Note: the PDK is modified. The flow below ran on ASAP7 with modified .lib files, in which the cells' delays, pin capacitances and power were randomly rescaled. The results are therefore not those of the original ASAP7. The other PDK files (.lef, .gds, wire RC) are unchanged.

### config.mk
export PLATFORM = asap7
export DESIGN_NAME = asreg_ctrl_flat
export DESIGN_NICKNAME = d
export VERILOG_FILES = /design/src/rtl/asreg_pkg.sv /design/src/rtl/asreg_ctrl_if.sv /design/src/rtl/asreg_ctrl_rr_arb2.sv /design/src/rtl/asreg_ctrl.sv /design/src/flat_wrapper.sv
export SDC_FILE = /design/constraint.sdc
export NUM_CORES = 1
export LEC_CHECK = 0
export ABC_AREA = 1
export BUFFER_PORTS_ARGS = -buffer_cell BUFx2_ASAP7_75t_R
export CAP_MARGIN = 5
export CORE_ASPECT_RATIO = 0.75
export CORE_MARGIN = 1
export CORE_UTILIZATION = 45
export CORNER = TC
export DETAILED_ROUTE_END_ITERATION = 7
export PLACE_DENSITY = 0.79
export SETUP_SLACK_MARGIN = 40.0
export SLEW_MARGIN = 20
export SYNTH_ARGS = -nofsm -noshare
export SYNTH_HDL_FRONTEND = slang
export SYNTH_SLANG_ARGS = --single-unit
export TC_NLDM_LIB_FILES = /design/modified/asap7sc7p5t_AO_RVT_TT_nldm_211120.lib /design/modified/asap7sc7p5t_INVBUF_RVT_TT_nldm_220122.lib /design/modified/asap7sc7p5t_OA_RVT_TT_nldm_211120.lib /design/modified/asap7sc7p5t_SIMPLE_RVT_TT_nldm_211120.lib /design/modified/asap7sc7p5t_SEQ_RVT_TT_nldm_220123.lib
### constraint.sdc
# times in ps, capacitances in fF
create_clock -name clock -period 159 [get_ports clock]
set_input_delay 7.95 -clock clock [delete_from_list [all_inputs] [get_ports clock]]
set_output_delay 7.95 -clock clock [all_outputs]
set_load 0.5 [all_outputs]
### src/rtl/asreg_pkg.sv
// -----------------------------------------------------------------------------
// asreg_pkg
// Shared types and defaults for the add/sub register-transfer controller:
//   WIDTH_DEF / OPW_DEF : default datapath width and control-code width
//   state_e             : controller FSM state encoding
//   req_id_t            : requester identifier (0 or 1)
//   next_state()        : fixed state sequence LOAD->EXEC->WB->DONE->IDLE
// -----------------------------------------------------------------------------
package asreg_pkg;

   localparam int WIDTH_DEF = 16;
   localparam int OPW_DEF   = 3;

   typedef enum logic [2:0] {
      ST_IDLE = 3'd0,
      ST_LOAD = 3'd1,
      ST_EXEC = 3'd2,
      ST_WB   = 3'd3,
      ST_DONE = 3'd4
   } state_e;

   typedef logic req_id_t;

   // Successor of every non-IDLE state; IDLE is handled by the arbiter path.
   function automatic state_e next_state(input state_e s);
      state_e n;
      case (s)
         ST_LOAD: n = ST_EXEC;
         ST_EXEC: n = ST_WB;
         ST_WB:   n = ST_DONE;
         ST_DONE: n = ST_IDLE;
         default: n = ST_IDLE;
      endcase
      return n;
   endfunction

endpackage

### src/rtl/asreg_ctrl_if.sv
// -----------------------------------------------------------------------------
// asreg_ctrl_if
// Bundles the two requester handshakes and the datapath control bus.
//   master : requester/datapath side (drives req/op/a/b and dp_out4)
//   slave  : controller side (drives ack/done/result/busy and dp_* strobes)
// -----------------------------------------------------------------------------
interface asreg_ctrl_if #(
   parameter int WIDTH = 16,
   parameter int OPW   = 3
) ();

   logic             req0, req1;
   logic [OPW-1:0]   op0, op1;
   logic [WIDTH-1:0] a0, a1, b0, b1;
   logic             ack0, ack1;
   logic             done0, done1;
   logic [WIDTH-1:0] result;
   logic             busy;
   logic [WIDTH-1:0] dp_in1, dp_in2;
   logic             dp_write1, dp_write2, dp_write3, dp_write4;
   logic [OPW-1:0]   dp_ctrl;
   logic [WIDTH-1:0] dp_out4;

   modport master (
      output req0, req1, op0, op1, a0, a1, b0, b1, dp_out4,
      input  ack0, ack1, done0, done1, result, busy,
             dp_in1, dp_in2, dp_write1, dp_write2, dp_write3, dp_write4, dp_ctrl
   );

   modport slave (
      input  req0, req1, op0, op1, a0, a1, b0, b1, dp_out4,
      output ack0, ack1, done0, done1, result, busy,
             dp_in1, dp_in2, dp_write1, dp_write2, dp_write3, dp_write4, dp_ctrl
   );

endinterface

### src/rtl/asreg_ctrl_rr_arb2.sv
// -----------------------------------------------------------------------------
// rr_arb2
// Two-input round-robin arbiter with a last-grant register.
//   clock, reset : clock and synchronous active-high reset
//   req[1:0]     : request vector
//   en           : grant enable; no grant and no history update when low
//   gnt[1:0]     : one-hot grant (combinational, same cycle as request)
//   gnt_id       : index of the requester that would win
// On a tie the requester not granted last wins. Reset leaves requester 1 as
// last-granted so requester 0 wins the first tie.
// -----------------------------------------------------------------------------
module rr_arb2
   import asreg_pkg::*;
(
   input  logic       clock,
   input  logic       reset,
   input  logic [1:0] req,
   input  logic       en,
   output logic [1:0] gnt,
   output req_id_t    gnt_id
);

   req_id_t last_q, last_d;

   // Winner selection and last-grant update.
   always_comb begin
      gnt    = 2'b00;
      gnt_id = 1'b0;
      last_d = last_q;
      case (req)
         2'b01:   gnt_id = 1'b0;
         2'b10:   gnt_id = 1'b1;
         2'b11:   gnt_id = ~last_q;
         default: gnt_id = 1'b0;
      endcase
      if (en && (req != 2'b00)) begin
         gnt    = gnt_id ? 2'b10 : 2'b01;
         last_d = gnt_id;
      end else begin
         gnt    = 2'b00;
      end
   end

   // Last-grant history register.
   always_ff @(posedge clock) begin
      if (reset) begin
         last_q <= 1'b1;
      end else begin
         last_q <= last_d;
      end
   end

endmodule

### src/rtl/asreg_ctrl.sv
// -----------------------------------------------------------------------------
// asreg_ctrl
// Sequences an external add/sub register datapath for two requesters.
//   clock, reset : clock and synchronous active-high reset
//   bus (slave)  : requester handshakes (req/op/a/b -> ack/done/result),
//                  busy, and datapath controls (dp_in1/2, dp_write1..4,
//                  dp_ctrl) plus the datapath result dp_out4.
// One operation runs IDLE -> LOAD -> EXEC -> WB -> DONE; ack is issued in the
// accepting IDLE cycle and done four cycles later. The op code is opaque and
// forwarded unchanged; no arithmetic is done here.
// -----------------------------------------------------------------------------
module asreg_ctrl
   import asreg_pkg::*;
#(
   parameter int WIDTH = WIDTH_DEF,
   parameter int OPW   = OPW_DEF
) (
   input  logic        clock,
   input  logic        reset,
   asreg_ctrl_if.slave bus
);

   state_e           state_q, state_d;
   logic [OPW-1:0]   op_q, op_d;
   logic [WIDTH-1:0] a_q, a_d;
   logic [WIDTH-1:0] b_q, b_d;
   req_id_t          id_q, id_d;

   logic [1:0] gnt_s;
   req_id_t    gnt_id_s;
   logic       arb_en_s;

   // Grants are only possible in IDLE and never while reset is being applied.
   assign arb_en_s = (state_q == ST_IDLE) && !reset;

   rr_arb2 u_arb (
      .clock  (clock),
      .reset  (reset),
      .req    ({bus.req1, bus.req0}),
      .en     (arb_en_s),
      .gnt    (gnt_s),
      .gnt_id (gnt_id_s)
   );

   // Next state and operand capture on acceptance.
   always_comb begin
      state_d = state_q;
      op_d    = op_q;
      a_d     = a_q;
      b_d     = b_q;
      id_d    = id_q;
      if (state_q == ST_IDLE) begin
         if (gnt_s != 2'b00) begin
            state_d = ST_LOAD;
            id_d    = gnt_id_s;
            op_d    = gnt_id_s ? bus.op1 : bus.op0;
            a_d     = gnt_id_s ? bus.a1  : bus.a0;
            b_d     = gnt_id_s ? bus.b1  : bus.b0;
         end else begin
            state_d = ST_IDLE;
         end
      end else begin
         state_d = next_state(state_q);
      end
   end

   // State and latched-operand registers.
   always_ff @(posedge clock) begin
      if (reset) begin
         state_q <= ST_IDLE;
         op_q    <= {OPW{1'b0}};
         a_q     <= {WIDTH{1'b0}};
         b_q     <= {WIDTH{1'b0}};
         id_q    <= 1'b0;
      end else begin
         state_q <= state_d;
         op_q    <= op_d;
         a_q     <= a_d;
         b_q     <= b_d;
         id_q    <= id_d;
      end
   end

   // Output decode from the state register; ack follows the arbiter grant.
   always_comb begin
      bus.ack0      = gnt_s[0];
      bus.ack1      = gnt_s[1];
      bus.done0     = 1'b0;
      bus.done1     = 1'b0;
      bus.result    = {WIDTH{1'b0}};
      bus.busy      = (state_q != ST_IDLE);
      bus.dp_in1    = a_q;
      bus.dp_in2    = b_q;
      bus.dp_write1 = 1'b0;
      bus.dp_write2 = 1'b0;
      bus.dp_write3 = 1'b0;
      bus.dp_write4 = 1'b0;
      bus.dp_ctrl   = {OPW{1'b0}};
      case (state_q)
         ST_IDLE: begin
            bus.busy = 1'b0;
         end
         ST_LOAD: begin
            bus.dp_write1 = 1'b1;
            bus.dp_write2 = 1'b1;
            bus.dp_ctrl   = op_q;
         end
         ST_EXEC: begin
            // Datapath register 3 captures on the falling edge of this cycle.
            bus.dp_write3 = 1'b1;
            bus.dp_ctrl   = op_q;
         end
         ST_WB: begin
            bus.dp_write4 = 1'b1;
            bus.dp_ctrl   = op_q;
         end
         ST_DONE: begin
            bus.result = bus.dp_out4;
            bus.done0  = (id_q == 1'b0);
            bus.done1  = (id_q == 1'b1);
         end
         default: begin
            bus.busy = 1'b1;
         end
      endcase
   end

endmodule

### src/flat_wrapper.sv
// flat-port wrapper written by rule: the top's interface ports become plain ports
module asreg_ctrl_flat import asreg_pkg::*;
#(
   parameter int WIDTH = WIDTH_DEF,
   parameter int OPW   = OPW_DEF
)
  (clock, reset, bus_req0, bus_req1, bus_op0, bus_op1, bus_a0, bus_a1, bus_b0, bus_b1, bus_dp_out4, bus_ack0, bus_ack1, bus_done0, bus_done1, bus_result, bus_busy, bus_dp_in1, bus_dp_in2, bus_dp_write1, bus_dp_write2, bus_dp_write3, bus_dp_write4, bus_dp_ctrl);
  asreg_ctrl_if #(.WIDTH(WIDTH), .OPW(OPW)) bus_i ();
  input  logic clock;
  input  logic reset;
  input wire logic [$bits(bus_i.req0)-1:0] bus_req0;
  input wire logic [$bits(bus_i.req1)-1:0] bus_req1;
  input wire logic [$bits(bus_i.op0)-1:0] bus_op0;
  input wire logic [$bits(bus_i.op1)-1:0] bus_op1;
  input wire logic [$bits(bus_i.a0)-1:0] bus_a0;
  input wire logic [$bits(bus_i.a1)-1:0] bus_a1;
  input wire logic [$bits(bus_i.b0)-1:0] bus_b0;
  input wire logic [$bits(bus_i.b1)-1:0] bus_b1;
  input wire logic [$bits(bus_i.dp_out4)-1:0] bus_dp_out4;
  output wire logic [$bits(bus_i.ack0)-1:0] bus_ack0;
  output wire logic [$bits(bus_i.ack1)-1:0] bus_ack1;
  output wire logic [$bits(bus_i.done0)-1:0] bus_done0;
  output wire logic [$bits(bus_i.done1)-1:0] bus_done1;
  output wire logic [$bits(bus_i.result)-1:0] bus_result;
  output wire logic [$bits(bus_i.busy)-1:0] bus_busy;
  output wire logic [$bits(bus_i.dp_in1)-1:0] bus_dp_in1;
  output wire logic [$bits(bus_i.dp_in2)-1:0] bus_dp_in2;
  output wire logic [$bits(bus_i.dp_write1)-1:0] bus_dp_write1;
  output wire logic [$bits(bus_i.dp_write2)-1:0] bus_dp_write2;
  output wire logic [$bits(bus_i.dp_write3)-1:0] bus_dp_write3;
  output wire logic [$bits(bus_i.dp_write4)-1:0] bus_dp_write4;
  output wire logic [$bits(bus_i.dp_ctrl)-1:0] bus_dp_ctrl;
  assign bus_i.req0 = bus_req0;
  assign bus_i.req1 = bus_req1;
  assign bus_i.op0 = bus_op0;
  assign bus_i.op1 = bus_op1;
  assign bus_i.a0 = bus_a0;
  assign bus_i.a1 = bus_a1;
  assign bus_i.b0 = bus_b0;
  assign bus_i.b1 = bus_b1;
  assign bus_i.dp_out4 = bus_dp_out4;
  assign bus_ack0 = bus_i.ack0;
  assign bus_ack1 = bus_i.ack1;
  assign bus_done0 = bus_i.done0;
  assign bus_done1 = bus_i.done1;
  assign bus_result = bus_i.result;
  assign bus_busy = bus_i.busy;
  assign bus_dp_in1 = bus_i.dp_in1;
  assign bus_dp_in2 = bus_i.dp_in2;
  assign bus_dp_write1 = bus_i.dp_write1;
  assign bus_dp_write2 = bus_i.dp_write2;
  assign bus_dp_write3 = bus_i.dp_write3;
  assign bus_dp_write4 = bus_i.dp_write4;
  assign bus_dp_ctrl = bus_i.dp_ctrl;
  asreg_ctrl #(.WIDTH(WIDTH), .OPW(OPW)) u_core (.clock(clock), .reset(reset), .bus(bus_i));
endmodule
### asap7_excerpts/config.mk
# From asap7/config.mk (excerpt)
# The design's config.mk overrides what is set with ?=.
export DONT_USE_CELLS          = *x1p*_ASAP7* *xp*_ASAP7*
export DONT_USE_CELLS          += SDF* ICG*
export PLACE_DENSITY ?= 0.60
export MIN_ROUTING_LAYER       ?= M2
export MIN_CLK_ROUTING_LAYER   ?= M4
export MAX_ROUTING_LAYER       ?= M7
### asap7_excerpts/tech.lef
# From asap7/lef/asap7_tech_1x_201209.lef (excerpt)
LAYER M2
  TYPE ROUTING ;
  DIRECTION HORIZONTAL ;
  WIDTH 0.018 ;
  PITCH 0.045 0.036 ;
END M2
LAYER M3
  TYPE ROUTING ;
  DIRECTION VERTICAL ;
  PITCH 0.036 ;
  WIDTH 0.018 ;
END M3
LAYER M4
  TYPE ROUTING ;
  DIRECTION HORIZONTAL ;
  PITCH 0.048 ;
  WIDTH 0.024 ;
END M4
LAYER M5
  TYPE ROUTING ;
  DIRECTION VERTICAL ;
  PITCH 0.048 ;
  WIDTH 0.024 ;
END M5
LAYER M6
  TYPE ROUTING ;
  DIRECTION HORIZONTAL ;
  PITCH 0.064 ;
  WIDTH 0.032 ;
END M6
LAYER M7
  TYPE ROUTING ;
  DIRECTION VERTICAL ;
  PITCH 0.064 ;
  WIDTH 0.032 ;
  TYPE ROUTING ;
  DIRECTION VERTICAL ;
END M7
# From asap7/lef/asap7sc7p5t_28_R_1x_220121a.lef (excerpt)
SITE asap7sc7p5t
  CLASS CORE ;
  SIZE 0.054 BY 0.270 ;
END asap7sc7p5t
### asap7_excerpts/setRC.tcl
# From asap7/setRC.tcl (excerpt)
# Resistance in kohm and capacitance in fF, per um of wire. Final timing uses extracted values instead.
set_layer_rc -layer M2 -resistance 4.62311E-02 -capacitance 1.84542E-01
set_layer_rc -layer M3 -resistance 3.63251E-02 -capacitance 1.53955E-01
set_layer_rc -layer M4 -resistance 2.03083E-02 -capacitance 1.89434E-01
set_layer_rc -layer M5 -resistance 1.93005E-02 -capacitance 1.71593E-01
set_layer_rc -layer M6 -resistance 1.18619E-02 -capacitance 1.76146E-01
set_layer_rc -layer M7 -resistance 1.25311E-02 -capacitance 1.47030E-01
set_wire_rc -signal -resistance 3.23151E-02 -capacitance 1.73323E-01
set_wire_rc -clock -resistance 5.13971E-02 -capacitance 1.44549E-01
### asap7_excerpts/modified/cells.lib
/* modified .lib (not the original values) */
/* An excerpt, not the whole library; the values are the modified ones that the flow read. Cells:
   for some kinds of gate, the type with the most total area after synthesis (run 1). It also covers
   part of the worst setup path after layout (run 1). Some of that path's arcs have their delay
   table, with only the index points near the path's slews and loads. Further tables are examples,
   with their first few index points only. All files have the units and conditions of the first.
   Everything else is left out. */
/* /design/modified/asap7sc7p5t_INVBUF_RVT_TT_nldm_220122.lib (modified) */
library (asap7sc7p5t_INVBUF_RVT_TT_nldm_211120) {
  delay_model : table_lookup;
  capacitive_load_unit (1,ff);
  leakage_power_unit : "1pW";
  time_unit : "1ps";
  voltage_unit : "1V";
  nom_voltage : 0.7;
  lu_table_template (delay_template_7x7_x1) {
    variable_1 : input_net_transition;
    variable_2 : total_output_net_capacitance;
  }
  cell (BUFx2_ASAP7_75t_R) {
    area : 0.0729;
    leakage_power () {
      value : 68.213;
    }
    pin (Y) {
      direction : output;
      function : "A";
    }
    pin (A) {
      direction : input;
      capacitance : 0.475508;
      rise_capacitance : 0.475508;
      fall_capacitance : 0.475465;
    }
  }
  cell (BUFx3_ASAP7_75t_R) {
    area : 0.08748;
    pin (Y) {
      direction : output;
      function : "A";
      timing () {
        related_pin : "A";
        timing_sense : positive_unate;
        timing_type : combinational;
        cell_fall (delay_template_7x7_x1) {
          index_1 ("5, 10");
          index_2 ("1.44, 2.88");
          values ( \
            "9.81731, 11.1314", \
            "10.8164, 12.1342" \
          );
        }
      }
    }
    pin (A) {
      direction : input;
      capacitance : 0.560335;
      rise_capacitance : 0.560335;
      fall_capacitance : 0.560314;
    }
  }
  cell (BUFx6f_ASAP7_75t_R) {
    area : 0.1458;
    pin (Y) {
      direction : output;
      function : "A";
      timing () {
        related_pin : "A";
        timing_sense : positive_unate;
        timing_type : combinational;
        cell_rise (delay_template_7x7_x1) {
          index_1 ("5, 10, 20, 40");
          index_2 ("2.88, 5.76, 11.52");
          values ( \
            "8.66645, 10.0951, 12.6041", \
            "9.68774, 11.1135, 13.626", \
            "11.638, 13.058, 15.5601", \
            "14.5791, 16.0425, 18.5721" \
          );
        }
      }
    }
    pin (A) {
      direction : input;
      capacitance : 1.07055;
      rise_capacitance : 1.0695;
      fall_capacitance : 1.07055;
    }
  }
  cell (INVx1_ASAP7_75t_R) {
    area : 0.04374;
    leakage_power () {
      value : 27.1142;
    }
    pin (Y) {
      direction : output;
      function : "!A";
      timing () {
        related_pin : "A";
        timing_sense : negative_unate;
        timing_type : combinational;
        cell_rise (delay_template_7x7_x1) {
          index_1 ("5, 10, 20");
          index_2 ("0.72, 1.44");
          values ( \
            "6.00922, 8.56189", \
            "7.56844, 10.1058", \
            "10.0861, 13.2837" \
          );
        }
      }
    }
    pin (A) {
      direction : input;
      capacitance : 0.508341;
      rise_capacitance : 0.508341;
      fall_capacitance : 0.508111;
    }
  }
}
/* /design/modified/asap7sc7p5t_OA_RVT_TT_nldm_211120.lib (modified) */
library (asap7sc7p5t_OA_RVT_TT_nldm_211120) {
  lu_table_template (delay_template_7x7_x1) {
    variable_1 : input_net_transition;
    variable_2 : total_output_net_capacitance;
  }
  power_lut_template (power_template_7x7_x1) {
    variable_1 : input_transition_time;
    variable_2 : total_output_net_capacitance;
  }
  cell (OAI21x1_ASAP7_75t_R) {
    area : 0.11664;
    leakage_power () {
      value : 102.262;
    }
    pin (Y) {
      direction : output;
      function : "(!A1 * !A2) + (!B)";
      timing () {
        related_pin : "A1";
        timing_sense : negative_unate;
        timing_type : combinational;
        cell_rise (delay_template_7x7_x1) {
          index_1 ("5, 10, 20");
          index_2 ("0.72, 1.44");
          values ( \
            "6.19896, 7.90884", \
            "7.10916, 8.8362", \
            "8.99712, 10.8138" \
          );
        }
      }
      internal_power () {
        related_pin : "B";
        when : "(!A1 * A2)";
        rise_power (power_template_7x7_x1) {
          index_1 ("5, 10");
          index_2 ("0.72, 1.44, 2.88");
          values ( \
            "0.282213, 0.285244, 0.290115", \
            "0.273993, 0.279483, 0.281478" \
          );
        }
      }
    }
    pin (A1) {
      direction : input;
      capacitance : 1.14577;
      rise_capacitance : 1.14577;
      fall_capacitance : 1.12996;
    }
    pin (A2) {
      direction : input;
      capacitance : 0.981072;
      rise_capacitance : 0.981072;
      fall_capacitance : 0.980995;
    }
    pin (B) {
      direction : input;
      capacitance : 1.28821;
      rise_capacitance : 1.28601;
      fall_capacitance : 1.28821;
    }
  }
}
/* /design/modified/asap7sc7p5t_SIMPLE_RVT_TT_nldm_211120.lib (modified) */
library (asap7sc7p5t_SIMPLE_RVT_TT_nldm_211120) {
  lu_table_template (delay_template_7x7_x1) {
    variable_1 : input_net_transition;
    variable_2 : total_output_net_capacitance;
  }
  power_lut_template (power_template_7x7_x1) {
    variable_1 : input_transition_time;
    variable_2 : total_output_net_capacitance;
  }
  cell (AND2x2_ASAP7_75t_R) {
    area : 0.08748;
    leakage_power () {
      value : 94.3652;
    }
    pin (Y) {
      direction : output;
      function : "(A * B)";
      timing () {
        related_pin : "B";
        timing_sense : positive_unate;
        timing_type : combinational;
        cell_fall (delay_template_7x7_x1) {
          index_1 ("10, 20, 40");
          index_2 ("1.44, 2.88");
          values ( \
            "15.9374, 18.3333", \
            "18.7668, 21.1472", \
            "23.7411, 26.2041" \
          );
        }
      }
    }
    pin (A) {
      direction : input;
      capacitance : 0.386661;
      rise_capacitance : 0.386661;
      fall_capacitance : 0.376082;
    }
    pin (B) {
      direction : input;
      capacitance : 0.421058;
      rise_capacitance : 0.42082;
      fall_capacitance : 0.421058;
    }
  }
  cell (NAND2x2_ASAP7_75t_R) {
    area : 0.1458;
    leakage_power () {
      value : 162.399;
    }
    pin (Y) {
      direction : output;
      function : "(!A) + (!B)";
      timing () {
        related_pin : "A";
        timing_sense : negative_unate;
        timing_type : combinational;
        cell_rise (delay_template_7x7_x1) {
          index_1 ("10, 20, 40");
          index_2 ("1.44, 2.88");
          values ( \
            "10.3213, 12.8967", \
            "13.4556, 16.0734", \
            "18.2237, 21.7437" \
          );
        }
      }
    }
    pin (A) {
      direction : input;
      capacitance : 1.96049;
      rise_capacitance : 1.96049;
      fall_capacitance : 1.88449;
    }
    pin (B) {
      direction : input;
      capacitance : 2.08031;
      rise_capacitance : 2.0789;
      fall_capacitance : 2.08031;
    }
  }
  cell (NOR2x1_ASAP7_75t_R) {
    area : 0.08748;
    leakage_power () {
      value : 67.2915;
    }
    pin (Y) {
      direction : output;
      function : "(!A * !B)";
      internal_power () {
        related_pin : "B";
        rise_power (power_template_7x7_x1) {
          index_1 ("5, 10");
          index_2 ("0.72, 1.44");
          values ( \
            "0.323875, 0.330222", \
            "0.313607, 0.323374" \
          );
        }
      }
    }
    pin (A) {
      direction : input;
      capacitance : 0.791074;
      rise_capacitance : 0.761357;
      fall_capacitance : 0.791074;
    }
    pin (B) {
      direction : input;
      capacitance : 0.803572;
      rise_capacitance : 0.803572;
      fall_capacitance : 0.801621;
    }
  }
  cell (NOR2x2_ASAP7_75t_R) {
    area : 0.1458;
    pin (Y) {
      direction : output;
      function : "(!A * !B)";
      timing () {
        related_pin : "A";
        timing_sense : negative_unate;
        timing_type : combinational;
        cell_fall (delay_template_7x7_x1) {
          index_1 ("5, 10, 20, 40");
          index_2 ("2.88, 5.76");
          values ( \
            "7.19712, 10.2548", \
            "8.25978, 11.3435", \
            "10.5126, 13.6099", \
            "14.0226, 17.916" \
          );
        }
      }
    }
    pin (A) {
      direction : input;
      capacitance : 1.52532;
      rise_capacitance : 1.47149;
      fall_capacitance : 1.52532;
    }
    pin (B) {
      direction : input;
      capacitance : 1.62016;
      rise_capacitance : 1.62016;
      fall_capacitance : 1.61438;
    }
  }
}
/* /design/modified/asap7sc7p5t_SEQ_RVT_TT_nldm_220123.lib (modified) */
library (asap7sc7p5t_SEQ_RVT_TT_nldm_220123) {
  lu_table_template (delay_template_7x7) {
    variable_1 : input_net_transition;
    variable_2 : total_output_net_capacitance;
  }
  power_lut_template (passive_power_template_7x1) {
    variable_1 : input_transition_time;
  }
  cell (DFFHQNx1_ASAP7_75t_R) {
    area : 0.2916;
    leakage_power () {
      value : 170.005;
    }
    pin (QN) {
      direction : output;
      function : "IQN";
    }
    pin (CLK) {
      direction : input;
      capacitance : 0.517462;
      rise_capacitance : 0.517169;
      fall_capacitance : 0.517462;
      internal_power () {
        when : "(!D * !QN)";
        fall_power (passive_power_template_7x1) {
          index_1 ("5, 10");
          values ( \
            "0.533668, 0.530477" \
          );
        }
      }
    }
    pin (D) {
      direction : input;
      capacitance : 0.609116;
      rise_capacitance : 0.609116;
      fall_capacitance : 0.60572;
    }
    ff (IQN,IQNN) {
      clocked_on : "CLK";
      next_state : "!D";
    }
  }
  cell (DFFHQNx2_ASAP7_75t_R) {
    area : 0.30618;
    pin (QN) {
      direction : output;
      function : "IQN";
      timing () {
        related_pin : "CLK";
        timing_sense : non_unate;
        timing_type : rising_edge;
        cell_fall (delay_template_7x7) {
          index_1 ("10, 20");
          index_2 ("1.44, 2.88, 5.76");
          values ( \
            "52.8395, 58.2668, 66.7242", \
            "55.8182, 61.2466, 69.7005" \
          );
        }
      }
    }
    pin (CLK) {
      direction : input;
      capacitance : 0.517596;
      rise_capacitance : 0.517596;
      fall_capacitance : 0.517222;
    }
    pin (D) {
      direction : input;
      capacitance : 0.609342;
      rise_capacitance : 0.609342;
      fall_capacitance : 0.605903;
    }
    ff (IQN,IQNN) {
      clocked_on : "CLK";
      next_state : "!D";
    }
  }
}
Results with the modified .lib:
### Yosys cells after proc, flatten, opt, wreduce, memory -nomap -nowiden

Cells that the tools add are included.
Widths: inputs -> output; s select.

* equality and inequality tests: 6
* multiplexer cells: 17
* bitwise gates (word level): 2
* reduce and logical (&&, ||, !) cells: 10

Operator list (number)
* $mux 16: 3
* $mux 3: 3
* $pmux 3 s3: 1
* $eq 3x2->1 const B: 2
* $mux 1: 6
* $eq 2x2->1 const B: 2
* $mux 2: 2
* $pmux 1 s2: 2
* $reduce_bool 2->1: 2
* $reduce_or 4->1: 1
* $eq 3x1->1 const B: 1
* $eq 3x3->1 const B: 1
* $logic_not 3->1: 1
* $reduce_bool 3->1: 1
* $reduce_or 3->1: 1
* $logic_and 1x1->1: 2
* $not 1->1: 2
* $reduce_and 2->1: 1
* $logic_not 1->1: 1

* bits in registers: 40
* input port bits: 90

### Longest topological paths before layout

Gate-level depths: netlist (run 1).

* depth in word-level cells: 7
* depth in mapped cells: 7

### By module

From an unflattened synthesis (run 1), not the netlist that was laid out.

* cells, all modules: 368
* area, all modules: 43.696 um^2

Modules (own cells, without submodules)
* asreg_ctrl: instances 1, cells each 355, area each 42.340 um^2, seq. area each 11.372 um^2
* rr_arb2: instances 1, cells each 13, area each 1.356 um^2, seq. area each 0.292 um^2

### Worst setup path after synthesis (run 1)

No wires, ideal clock.

* kind: register -> register
* start: register u_core.state_q[1]
* end: register u_core.a_q[12] (netlist: u_core.bus.dp_in1[12])
* arrival time: 155.2 ps
* required time: 148.0 ps
* setup slack: -7.3 ps
* cell stages (with the launch flop): 7
* buffers on the path: 1
* period minus slack after synthesis: 166.3 ps
* cells stage by stage: DFFHQNx1 NAND2x2 NOR2x1 NAND2x2 BUFx3 NOR2x1 NOR2x2

* word-level cells in the longest chain between the ends: 6

Ends and longest elaborated chain
* start, declared: RTL line asreg_ctrl.sv:23 `state_e state_q, state_d;`
* start signal, assigned: RTL line asreg_ctrl.sv:76 `state_q <= state_d;`
* $logic_not 3->1 *: RTL line asreg_ctrl.sv:34, asreg_ctrl.sv:52
* $logic_and 1x1->1: RTL line asreg_ctrl.sv:34 `assign arb_en_s = (state_q == ST_IDLE) && !reset;`
* $logic_and 1x1->1: RTL line asreg_ctrl_rr_arb2.sv:36 `if (en && (req != 2'b00)) begin`
* $mux 2: RTL line asreg_ctrl_rr_arb2.sv:36
* $reduce_bool 2->1: RTL line asreg_ctrl.sv:53 `if (gnt_s != 2'b00) begin`
* $reduce_and 2->1 (no source line) *
* end signal, assigned: RTL line asreg_ctrl.sv:72 `a_q <= {WIDTH{1'b0}};`
* end, declared: RTL line asreg_ctrl.sv:25 `logic [WIDTH-1:0] a_q, a_d;`

Mark *: on every way between the ends. The rest lies on a longest branch, timed or not.
A chain may end at the register's enable or synchronous reset.

### Worst setup path in the final report (run 1)

* start: register u_core.state_q[1]
* end: output bus_result[9]

* word-level cells in the longest chain between the ends: 2

Ends and longest elaborated chain
* $eq 3x3->1: RTL line asreg_ctrl.sv:99 `case (state_q)`
* $mux 16: RTL line asreg_ctrl.sv:99
* end, declared: RTL line flat_wrapper.sv:24 `output wire logic [$bits(bus_i.result)-1:0] bus_result;`

No other way between the ends.

### Cells and area after synthesis (run 1), for the excerpt's cell types

Instances and area
* OAI21x1: number 108, area of all instances 12.597 um^2
* DFFHQNx1: number 40, area of all instances 11.664 um^2
* NOR2x1: number 51, area of all instances 4.461 um^2
* NOR2x2: number 30, area of all instances 4.374 um^2
* INVx1: number 52, area of all instances 2.274 um^2
* AND2x2: number 17, area of all instances 1.487 um^2
* BUFx2: number 15, area of all instances 1.094 um^2
* BUFx3: number 5, area of all instances 0.437 um^2
* NAND2x2: number 2, area of all instances 0.292 um^2
* types not in the excerpt (8): number 45, area of all instances 4.126 um^2
* all cells: number 365, area of all instances 42.807 um^2

### Worst setup path after layout (run 1), arc by arc

Extracted parasitics: loads include the wires, and delays are computed at the effective capacitance, not at the whole load.

* kind: register -> output
* clock arrival at the launching flip-flop: 32.3 ps

Arcs
* DFFHQNx2: timing arc CLK to QN, edge in and out rise to fall, wire delay to the input 0.0 ps, input slew 15.2 ps, load capacitance 2.83 fF, cell delay 59.5 ps
* NAND2x2: timing arc A to Y, edge in and out fall to rise, wire delay to the input 0.3 ps, input slew 27.0 ps, load capacitance 1.98 fF, cell delay 16.2 ps
* BUFx6f: timing arc A to Y, edge in and out rise to rise, wire delay to the input 0.1 ps, input slew 16.5 ps, load capacitance 9.39 fF, cell delay 13.3 ps
* NOR2x2: timing arc A to Y, edge in and out rise to fall, wire delay to the input 1.5 ps, input slew 12.4 ps, load capacitance 3.83 fF, cell delay 9.7 ps
* AND2x2: timing arc B to Y, edge in and out fall to fall, wire delay to the input 0.3 ps, input slew 12.3 ps, load capacitance 0.58 fF, cell delay 15.2 ps
* BUFx3: timing arc A to Y, edge in and out fall to fall, wire delay to the input 0.0 ps, input slew 5.5 ps, load capacitance 0.70 fF, cell delay 9.2 ps

* arrival time: 157.8 ps
* required time: 151.0 ps
* setup slack: -6.7 ps

Results with the modified .lib:
==> results by group, run 1 <==
Run status
  – Status: finished with violations
  – Failing checks: negative setup slack

Placed design
  – Post-Place Worst Slack: -1.46 ps
  – Placer Congestion: between 0.5 and 0.6
  – Buffers on Ports: 149
  – Dpl cell area: 54.8 sq um
  – Final HPWL from detailed placement: roughly 800 um

Final layout
  – Final core occ: 0.735
  – Ratio of cells with drive above 1 in the final layout: 0.605
  – Most frequent cells in the layout: BUFx2, OAI21x1, INVx1, NOR2x1, BUFx3
  – Filler cells: 448
  – Nets: 714
  – Area Overhead vs Synth: 56.2%
  – Final instance area: about 67 sq um
  – ANT cells: 0
  – Most common cell after layout, fill and taps aside: BUFx2

STA
  – Final WS setup: -6.73 ps
  – Achievable clock frequency: 6030 MHz
  – Final TNS setup: -192 ps
  – Measured slew at the worst slew-check pin: 84.2 ps
  – Final cycle utilization of the critical path: 1.04
  – Max-slew violations: 0
  – Slew margin rel.: 0.737
  – Minimum period implied by the final worst setup slack: about 170 ps
  – Final Hold Viols: 0
  – Clock Skew: approximately 1.9 ps
  – Final setup violation count: 58
  – Unrepaired setup endpoints after global routing: yes

Floorplan
  – Core ar.: between 90 and 100 sq um
  – Initial Util: 0.471
  – # IOs: 150
  – Die height: 10.4 um
  – Die Footprint: about 140 sq um
  – Placement row count: 30
  – Die Wd: 13.3 um

Yosys
  – Synth cell types: 17
  – Mean Syn Cell Area: between 0.1 and 0.15 sq um
  – Seq cells post-synth: 40
  – Mapped cell area: about 43 sq um
  – Seq/Total Area, Yosys: 0.272
  – Post-synthesis cell count: roughly 370
  – Net Count, Synth: about 460
  – Synth warn: 1

Setup path
  – FF-to-FF setup slack: -3 ps
  – Reg2Reg Launch Point: u_core.state_q[1]
  – WP buf/inv: 2
  – Crit path kind: reg2out
  – WP depth: 5
  – Largest delay share family, worst path: flip-flops
  – CP required: roughly 150 ps
  – Startpoint types: flip-flop
  – Slowest cell on the critical path: DFFHQNx2
  – End of the critical path: bus_result[9]
  – Worst-path maximum fanout: 8
  – Crit. End Element: primary output
  – Cell Chain, Critical Path: NAND2x2, BUFx6f, NOR2x2, AND2x2, BUFx3
  – Worst setup startpoint: u_core.state_q[1]
  – Worst r2r dst: u_core.bus.dp_in2[14]
  – Max stage delay on crit path: ~60 ps
  – R2R cell count: 8
  – Worst path arrival time: around 160 ps

Power
  – Peak VDD IR: about 12 mV
  – Overall power: between 1000 and 1500 uW
  – Leakage: roughly 0.038 uW
  – PwrDens: 20000 mW/mm^2

Clock network
  – CTS tree: done
  – Root Buffer: BUFx4
  – CTS Buffer Depth: 2
  – Worst skew pair latency: 32 ps
  – CTS H-tree depth: 2
  – Clock-pin slew on the worst setup and hold paths: between 15 and 20 ps
  – TritonCTS buffer count: 5
  – Num Clock Sinks: 40

Route
  – DR WL M3: 550 um
  – WL M2: 431 um
  – DRT antenna net count: 0
  – Routed wire length: about 1200 um
  – DR WL M4: around 120 um
  – First-pass detailed-route iteration total: 2
  – Number of vias per cell: 5.97
  – Detailed Route Iter0 Violations: 51
  – # DRC: 0
  – Via count: 4087
  – WL per Instance: approximately 1.7 um

Global route
  – Vias in the first global route: ~4200
  – First-pass GRT wire length: about 1900 um
  – GRT Resource Usage Total: 0.106
  – Total gr overflow: 0
  – Largest net degree at the start of global routing: 26

Job
  – Max-cap violations: 0

Min path
  – Worst min path class: in2reg
==> kinds of logic (layout without fill, tap and decap cells) <==
kind of cell           count (synthesis)  in the layout  synth area share
AO/OA/AOI/OAI                        109            109             0.297
buffers and inverters                106            363             0.156
flip-flops                            40             40             0.272
AND/OR/NAND/NOR                      110            113             0.275
==> cell usage after synthesis (all sizes together) <==
cell      n  share of area
AND2     17          0.035
AND3      7          0.014
AND4      1         0.0024
BUF      25          0.063
DFFHQN   40           0.27
INV      81          0.093
NAND2     2         0.0068
NAND3     1         0.0068
NOR2     81           0.21
NOR3      1         0.0037
OA21      1         0.0024
OAI21   108           0.29
==> worst min-delay path by stage <==
| stage | startpoint | end | slack (ps) | cells past startpoint |
|---|---|---|---|---|
| after CTS | bus_a0[5] | u_core.bus.dp_in1[5] | 0.09 | 6 |
| after global routing | bus_b0[0] | u_core.bus.dp_in2[0] | 0.8 | 6 |
| after detailed placement | bus_a0[2] | u_core.bus.dp_in1[2] | 24 | 5 |
| after floorplan | bus_a0[0] | u_core.bus.dp_in1[0] | 13 | 4 |
| after global placement | bus_op0[1] | u_core.op_q[1] | 24 | 5 |
| final | bus_b0[0] | u_core.bus.dp_in2[0] | 0.2 | 6 |
==> final cells by class <==
type / instances / area [sq um] / area share
multi-input combinational: 222 / 25.9 / 0.387
tap: 60 / 1.75 / 0.0262
inverter: 81 / 4.07 / 0.0608
timing repair buffer: 274 / 22.4 / 0.335
clock buffer: 8 / 1.12 / 0.0168
sequential: 40 / 11.7 / 0.175
==> power by group <==
part	internal, uW	total [uW]	switching, uW
clock network	175	283	108
logic	379	682	303
registers	353	374	21.5
==> per-stage QoR <==
stage | cells | hold slack, ps
2_1_floorplan | 365 | 13.2
3_3_place_gp | 568 | 23.9
3_5_place_dp | 568 | 24.3
4_1_cts | 682 | 0.0916
5_1_grt | 685 | 0.759
6_report | 685 | 0.214
==> worst min-delay path, delay by kind of cell <==
family          cells  cell delay, ps
buf+inv             2              19
simple gates        2              12
compound gates      2               7
==> flip-flops by register name, summed over array words and instances (netlist names) <==
| signal | count |
|---|---|
| u_core.state_q | 3 |
| u_core.bus.dp_in2 | 16 |
| u_core.u_arb.last_q | 1 |
| u_core.op_q | 3 |
| u_core.id_q | 1 |
| u_core.bus.dp_in1 | 16 |
==> routing by layer <==
metal / vias to the layer above / share of wire / track usage
M2: 2085 / 0.37 / 0.226
M5: 0 / 0.066 / 0.0446
M4: 89 / 0.099 / 0.0369
M1: 1628 / - / -
M7: - / 0 / 0
M3: 285 / 0.47 / 0.210
M6: 0 / 0 / 0
==> what timing repair did <==
item / in CTS / in global routing
resized for setup: 63 / 16
gates cloned: 8 / 0
setup endpoints to repair: 67 / 68
pin swaps: 79 / 44
setup buffers: 12 / 3
hold buffers: 86 / 0
hold endpoints to repair: 36 / 0
Note: power is estimated with default switching activity, not from simulation.
==> run 2, diff against run 1 <==
- PLACE_DENSITY: 0.79 -> 0.86
Results with the modified .lib:
==> run 2 against run 1 <==
  * Critical path depth stayed put
  * Largest cell class unchanged
  * Core utilization is 2.5 points higher
  * Largest power group unchanged
  * The flow still finishes with violations (negative setup slack)
  * Routed wire length up 4.6%
==> results by group, run 2 (synthesized netlist as in run 1, its figures left out) <==
Setup path
  – Worst path arrival time: about 160 ps
  – R2R cell count: 8
  – Crit path kind: reg2out
  – Worst-path maximum fanout: 5
  – Startpoint types: flip-flop
  – CP required: approximately 150 ps
  – Worst r2r dst: u_core.bus.dp_in2[2]
  – Crit. End Element: primary output
  – FF-to-FF setup slack: -7 ps
  – Reg2Reg Launch Point: u_core.state_q[1]

Floorplan
  – # IOs: 150
  – Core ar.: ~91 sq um
  – Placement row count: 30
  – Die height: around 10 um
  – Die Footprint: approximately 140 sq um
  – Die Wd: between 10 and 15 um
  – Initial Util: 0.471

Route
  – Detailed Route Iter0 Violations: 17
  – WL per Instance: 1.77 um
  – Number of vias per cell: roughly 5.9
  – WL M2: around 430 um
  – # DRC: 0
  – DRT antenna net count: 0
  – DR WL M3: approximately 610 um
  – DR WL M4: 118 um
  – Top Layer Used: M5
  – First-pass detailed-route iteration total: 4
  – Routed wire length: around 1200 um
  – Via count: about 4000

STA
  – Final WS setup: -8.95 ps
  – Unrepaired setup endpoints after global routing: yes
  – Clock Skew: around 2.9 ps
  – Minimum period implied by the final worst setup slack: 168 ps
  – Slew margin rel.: 0.824
  – Hold slack: around 0.022 ps
  – Final cycle utilization of the critical path: 1.06
  – Final Hold Viols: 0
  – Final setup violation count: between 50 and 60
  – Measured slew at the worst slew-check pin: 56.2 ps
  – Achievable clock frequency: 5950 MHz
  – Max-slew violations: 0

Power
  – Comb pwr share: 0.548
  – Sw frac: 0.345
  – Clock Power Share: 0.158
  – Peak VDD IR: between 10 and 15 mV
  – Switching Power: roughly 440 uW
  – Int Power: around 830 uW
  – PwrDens: around 18000 mW/mm^2
  – Flop pwr share: 0.294
  – Leakage: 0.0394 uW

Clock network
  – CTS H-tree depth: 2
  – CTS tree: done
  – CTS Buffer Depth: 2
  – Num Clock Sinks: 40
  – Clock-pin slew on the worst setup and hold paths: approximately 17 ps
  – Root Buffer: BUFx4
  – TritonCTS buffer count: 5
  – Worst skew pair latency: around 33 ps

Placed design
  – Final HPWL from detailed placement: between 800 and 900 um
  – Dpl cell area: roughly 55 sq um
  – Placer Congestion: between 0.5 and 0.6
  – Placed insts: ~570
  – Buffers on Ports: about 150

Global route
  – GRT Resource Usage Total: 0.110
  – Largest net degree at the start of global routing: 19
  – First-pass GRT wire length: roughly 2000 um
  – Vias in the first global route: around 4100
  – Total gr overflow: 0

Final layout
  – Area Overhead vs Synth: 61.4%
  – Final core occ: 0.759
  – Nets: approximately 730
  – ANT cells: 0
  – Ratio of cells with drive above 1 in the final layout: 0.654
  – Final instance area: between 60 and 70 sq um
  – Most frequent cells in the layout: BUFx2, OAI21x1, NOR2x2, INVx1, BUFx3
  – Most common cell after layout, fill and taps aside: BUFx2
  – Fin cells: between 600 and 700

Min path
  – Worst min path class: in2reg
  – Hold endpoint: u_core.bus.dp_in1[0]
  – Hold Startpoint: bus_a0[0]
  – Hold Crit Depth: 6

Run status
  – Failing checks: negative setup slack
  – Status: finished with violations

Job
  – Max-cap violations: 0
## run 2: cell types whose count changed in the layout (fill, tap and decap cells not counted), sizes merged
cell	change
BUF	+9
INV	+2
## run 2: layout make-up
type	instances	area [sq um]
clock buffer	6	0.656
sequential	40	11.7
clock inverter	2	0.0875
timing repair buffer	285	22.9
fill	367	21.9
multi-input combinational	222	28.0
inverter	81	3.99
tap	60	1.75
## run 2: per-layer routing
metal	vias up	track usage
M7	-	0
M1	1650	-
M4	86	0.0341
M5	0	0.0395
M6	0	0
M2	2094	0.232
M3	289	0.227
## run 2: through the flow
| stage | total power, uW | TNS [ps] | setup slack [ps] |
|---|---|---|---|
| floorplan | 778 | -4.91 | -0.246 |
| global placement | 907 | 0 | 9.22 |
| detailed placement | 915 | 0 | 4.02 |
| CTS | 1260 | -104 | -7.26 |
| global route | 1320 | -575 | -13.8 |
| finish | 1270 | -295 | -8.95 |
## run 2: worst max-delay path, cell delays in order (launching register included)
cell,delay [ps]
DFFHQNx2,59
NAND2x2,19
BUFx6f,13
NOR2x2,9
AND2x2,16
BUFx3,9
## run 2: worst max-delay path by stage
stage | endpoint | start | slack (ps) | cells after the start
floorplan | u_core.bus.dp_in1[3] | u_core.state_q[0] | -0.2 | 6
global placement | u_core.bus.dp_in1[13] | u_core.state_q[0] | 9 | 6
detailed placement | u_core.op_q[0] | u_core.state_q[0] | 4 | 6
CTS | bus_ack0 | u_core.state_q[0] | -7 | 5
global route | bus_done0 | u_core.state_q[0] | -14 | 5
finish | bus_result[13] | u_core.state_q[1] | -9 | 5
## run 2: power by group through the flow
stage | registers (uW) | logic, uW | clock network [uW]
after floorplan | 385 | 393 | 0
final | 375 | 698 | 201
after CTS | 375 | 680 | 202
after detailed placement | 383 | 532 | 0
after global routing | 377 | 727 | 212
after global placement | 383 | 525 | 0
## run 2: what timing repair did
item / in CTS / in global routing
hold buffers: 99 / 3
hold endpoints to repair: 37 / 3
pin swaps: 36 / 13
setup buffers: 9 / 2
gates resized for setup: 76 / 21
setup endpoints to repair: 67 / 67
cloned: 7 / 1
==> run 3, diff against run 2 <==
- CAP_MARGIN: 5 -> default
- REMOVE_ABC_BUFFERS: default -> 1
Results with the modified .lib:
==> run 3 against run 2 <==
  * The run now ends clean
  * Routed wire length about the same
  * Total power up 3.7%
  * First-iteration DRC count rose to 2.9 times the previous value
  * Critical path type unchanged
  * Highest routed layer unchanged
==> results by group, run 3 (synthesized netlist as in run 1, its figures left out) <==
Run status
  – Status: completed

STA
  – Measured slew at the worst slew-check pin: ~70 ps
  – Final Hold Viols: 0
  – Clock Skew: 2.05 ps
  – Final setup violation count: 0
  – Final WS setup: 2.58 ps
  – Final TNS setup: 0 ps
  – Achievable clock frequency: between 6000 and 7000 MHz
  – Max-slew violations: 0
  – Minimum period implied by the final worst setup slack: between 150 and 200 ps
  – Slew margin rel.: 0.781
  – Unrepaired setup endpoints after global routing: yes
  – Final cycle utilization of the critical path: 0.984

Global route
  – Vias in the first global route: between 4000 and 5000
  – GRT Resource Usage Total: 0.111
  – Largest net degree at the start of global routing: 21
  – Total gr overflow: 0
  – First-pass GRT wire length: about 2000 um

Clock network
  – Worst skew pair latency: 32 ps
  – CTS Buffer Depth: 2
  – Root Buffer: BUFx4
  – Clock-pin slew on the worst setup and hold paths: about 15 ps
  – Num Clock Sinks: 40
  – CTS H-tree depth: 2
  – CTS tree: done
  – TritonCTS buffer count: 5

Floorplan
  – Die Wd: around 13 um
  – # IOs: 150
  – Die Footprint: ~140 sq um
  – Initial Util: 0.471
  – Die height: roughly 10 um
  – Placement row count: 30
  – Core ar.: about 91 sq um

Route
  – DRT antenna net count: 0
  – Number of vias per cell: 5.75
  – Via count: between 4000 and 5000
  – DR WL M4: approximately 160 um
  – WL M2: about 420 um
  – DR WL M3: between 500 and 600 um
  – # DRC: 0
  – Detailed Route Iter0 Violations: 50
  – WL per Instance: 1.73 um
  – Routed wire length: 1230 um
  – First-pass detailed-route iteration total: 3

Setup path
  – CP required: between 150 and 200 ps
  – Crit. End Element: primary output
  – Max stage delay on crit path: approximately 46 ps
  – Slowest cell on the critical path: DFFHQNx1
  – Worst path arrival time: ~150 ps
  – Startpoint types: flip-flop
  – Cell Chain, Critical Path: BUFx3, NAND2x2, NOR2x1, AND3x1, BUFx2
  – Crit path kind: reg2out
  – Worst-path maximum fanout: 2

Final layout
  – Filler cells: slightly above 400
  – Ratio of cells with drive above 1 in the final layout: 0.609
  – Nets: between 700 and 800
  – Area Overhead vs Synth: 59.4%
  – Most frequent cells in the layout: BUFx2, OAI21x1, INVx1, NOR2x1, BUFx3
  – ANT cells: 0
  – Most common cell after layout, fill and taps aside: BUFx2

Placed design
  – Placer Congestion: 0.534
  – Final HPWL from detailed placement: 815 um
  – Buffers on Ports: between 100 and 150
  – Post-Place Worst Slack: 10.5 ps

Power
  – Peak VDD IR: around 12 mV
  – Leakage: about 0.038 uW
  – PwrDens: approximately 19000 mW/mm^2

Job
  – Max-cap violations: 0

Min path
  – Worst min path class: in2reg
## run 3: cell count changes in the layout (fill, tap and decap cells not counted), moves of 2 or more
cell      before  now
DFFHQNx1      38   40
INVx3          0    2
BUFx6f        14   17
AND2x4        14    5
NOR2x2        70   36
BUFx3         39   42
BUFx2        229  237
AND2x2         3   12
INVx1         52   50
NOR2x1        14   48
DFFHQNx2       2    0
## run 3: final cells by class
class | instances | area [sq um] | share of cell area
tap | 60 | 1.75 | 0.0256
sequential | 40 | 11.7 | 0.171
multi-input combinational | 222 | 25.4 | 0.372
timing repair buffer | 301 | 24.5 | 0.358
clock buffer | 6 | 0.831 | 0.0122
clock inverter | 2 | 0.117 | 0.00171
inverter | 81 | 4.02 | 0.0590
## run 3: critical path, delay by kind of cell (launching register included)
kind	cells	cell delay, ps
flops	1	46
simple gates	3	45
buf+inv	2	25
## run 3: per-stage QoR
stage                     utilization  std cells  area [sq um]  hold slack, ps  power [uW]
after floorplan                     -        340          40.1            13.2         718
after global placement          0.603        569          54.9            24.0         904
after detailed placement        0.603        569          54.9            24.3         912
after CTS                       0.734        706          66.8            1.33        1290
after global routing            0.750        712          68.2            1.93        1360
final                           0.750        712          68.2            1.11        1320
## run 3: path summary, 6_finish.rpt
kind / startpoint / to / slack [ps] / depth (start not counted)
setup reg to reg: u_core.state_q[1] / u_core.bus.dp_in2[1] / 7 / 9
hold reg to reg: u_core.id_q / u_core.id_q / 49 / 1
setup / recovery: u_core.state_q[1] / bus_ack0 / 3 / 5
hold / removal: reset / u_core.id_q / 1 / 5
## run 3: what timing repair did
action | in CTS | in global routing
pin swaps | 13 | 17
gates resized for setup | 39 | 25
cloned | 7 | 0
hold buffers | 108 | 0
setup endpoints to repair | 67 | 66
endpoints found under the hold margin | 38 | 0
setup buffers | 14 | 6
## run 3: routing by layer
metal  vias to the layer above  track usage  part of all wire
M7                           -            0                 0
M6                           0            0                 0
M5                           0       0.0359             0.049
M4                          60       0.0571              0.13
M3                         263        0.225              0.48
M2                        2086        0.224              0.34
M1                        1683            -                 -
## run 3: power breakdown
| group | total [uW] | switching [uW] | internal [uW] |
|---|---|---|---|
| Combinational | 707 | 305 | 402 |
| Clock | 242 | 105 | 137 |
| Sequential | 372 | 19.8 | 352 |
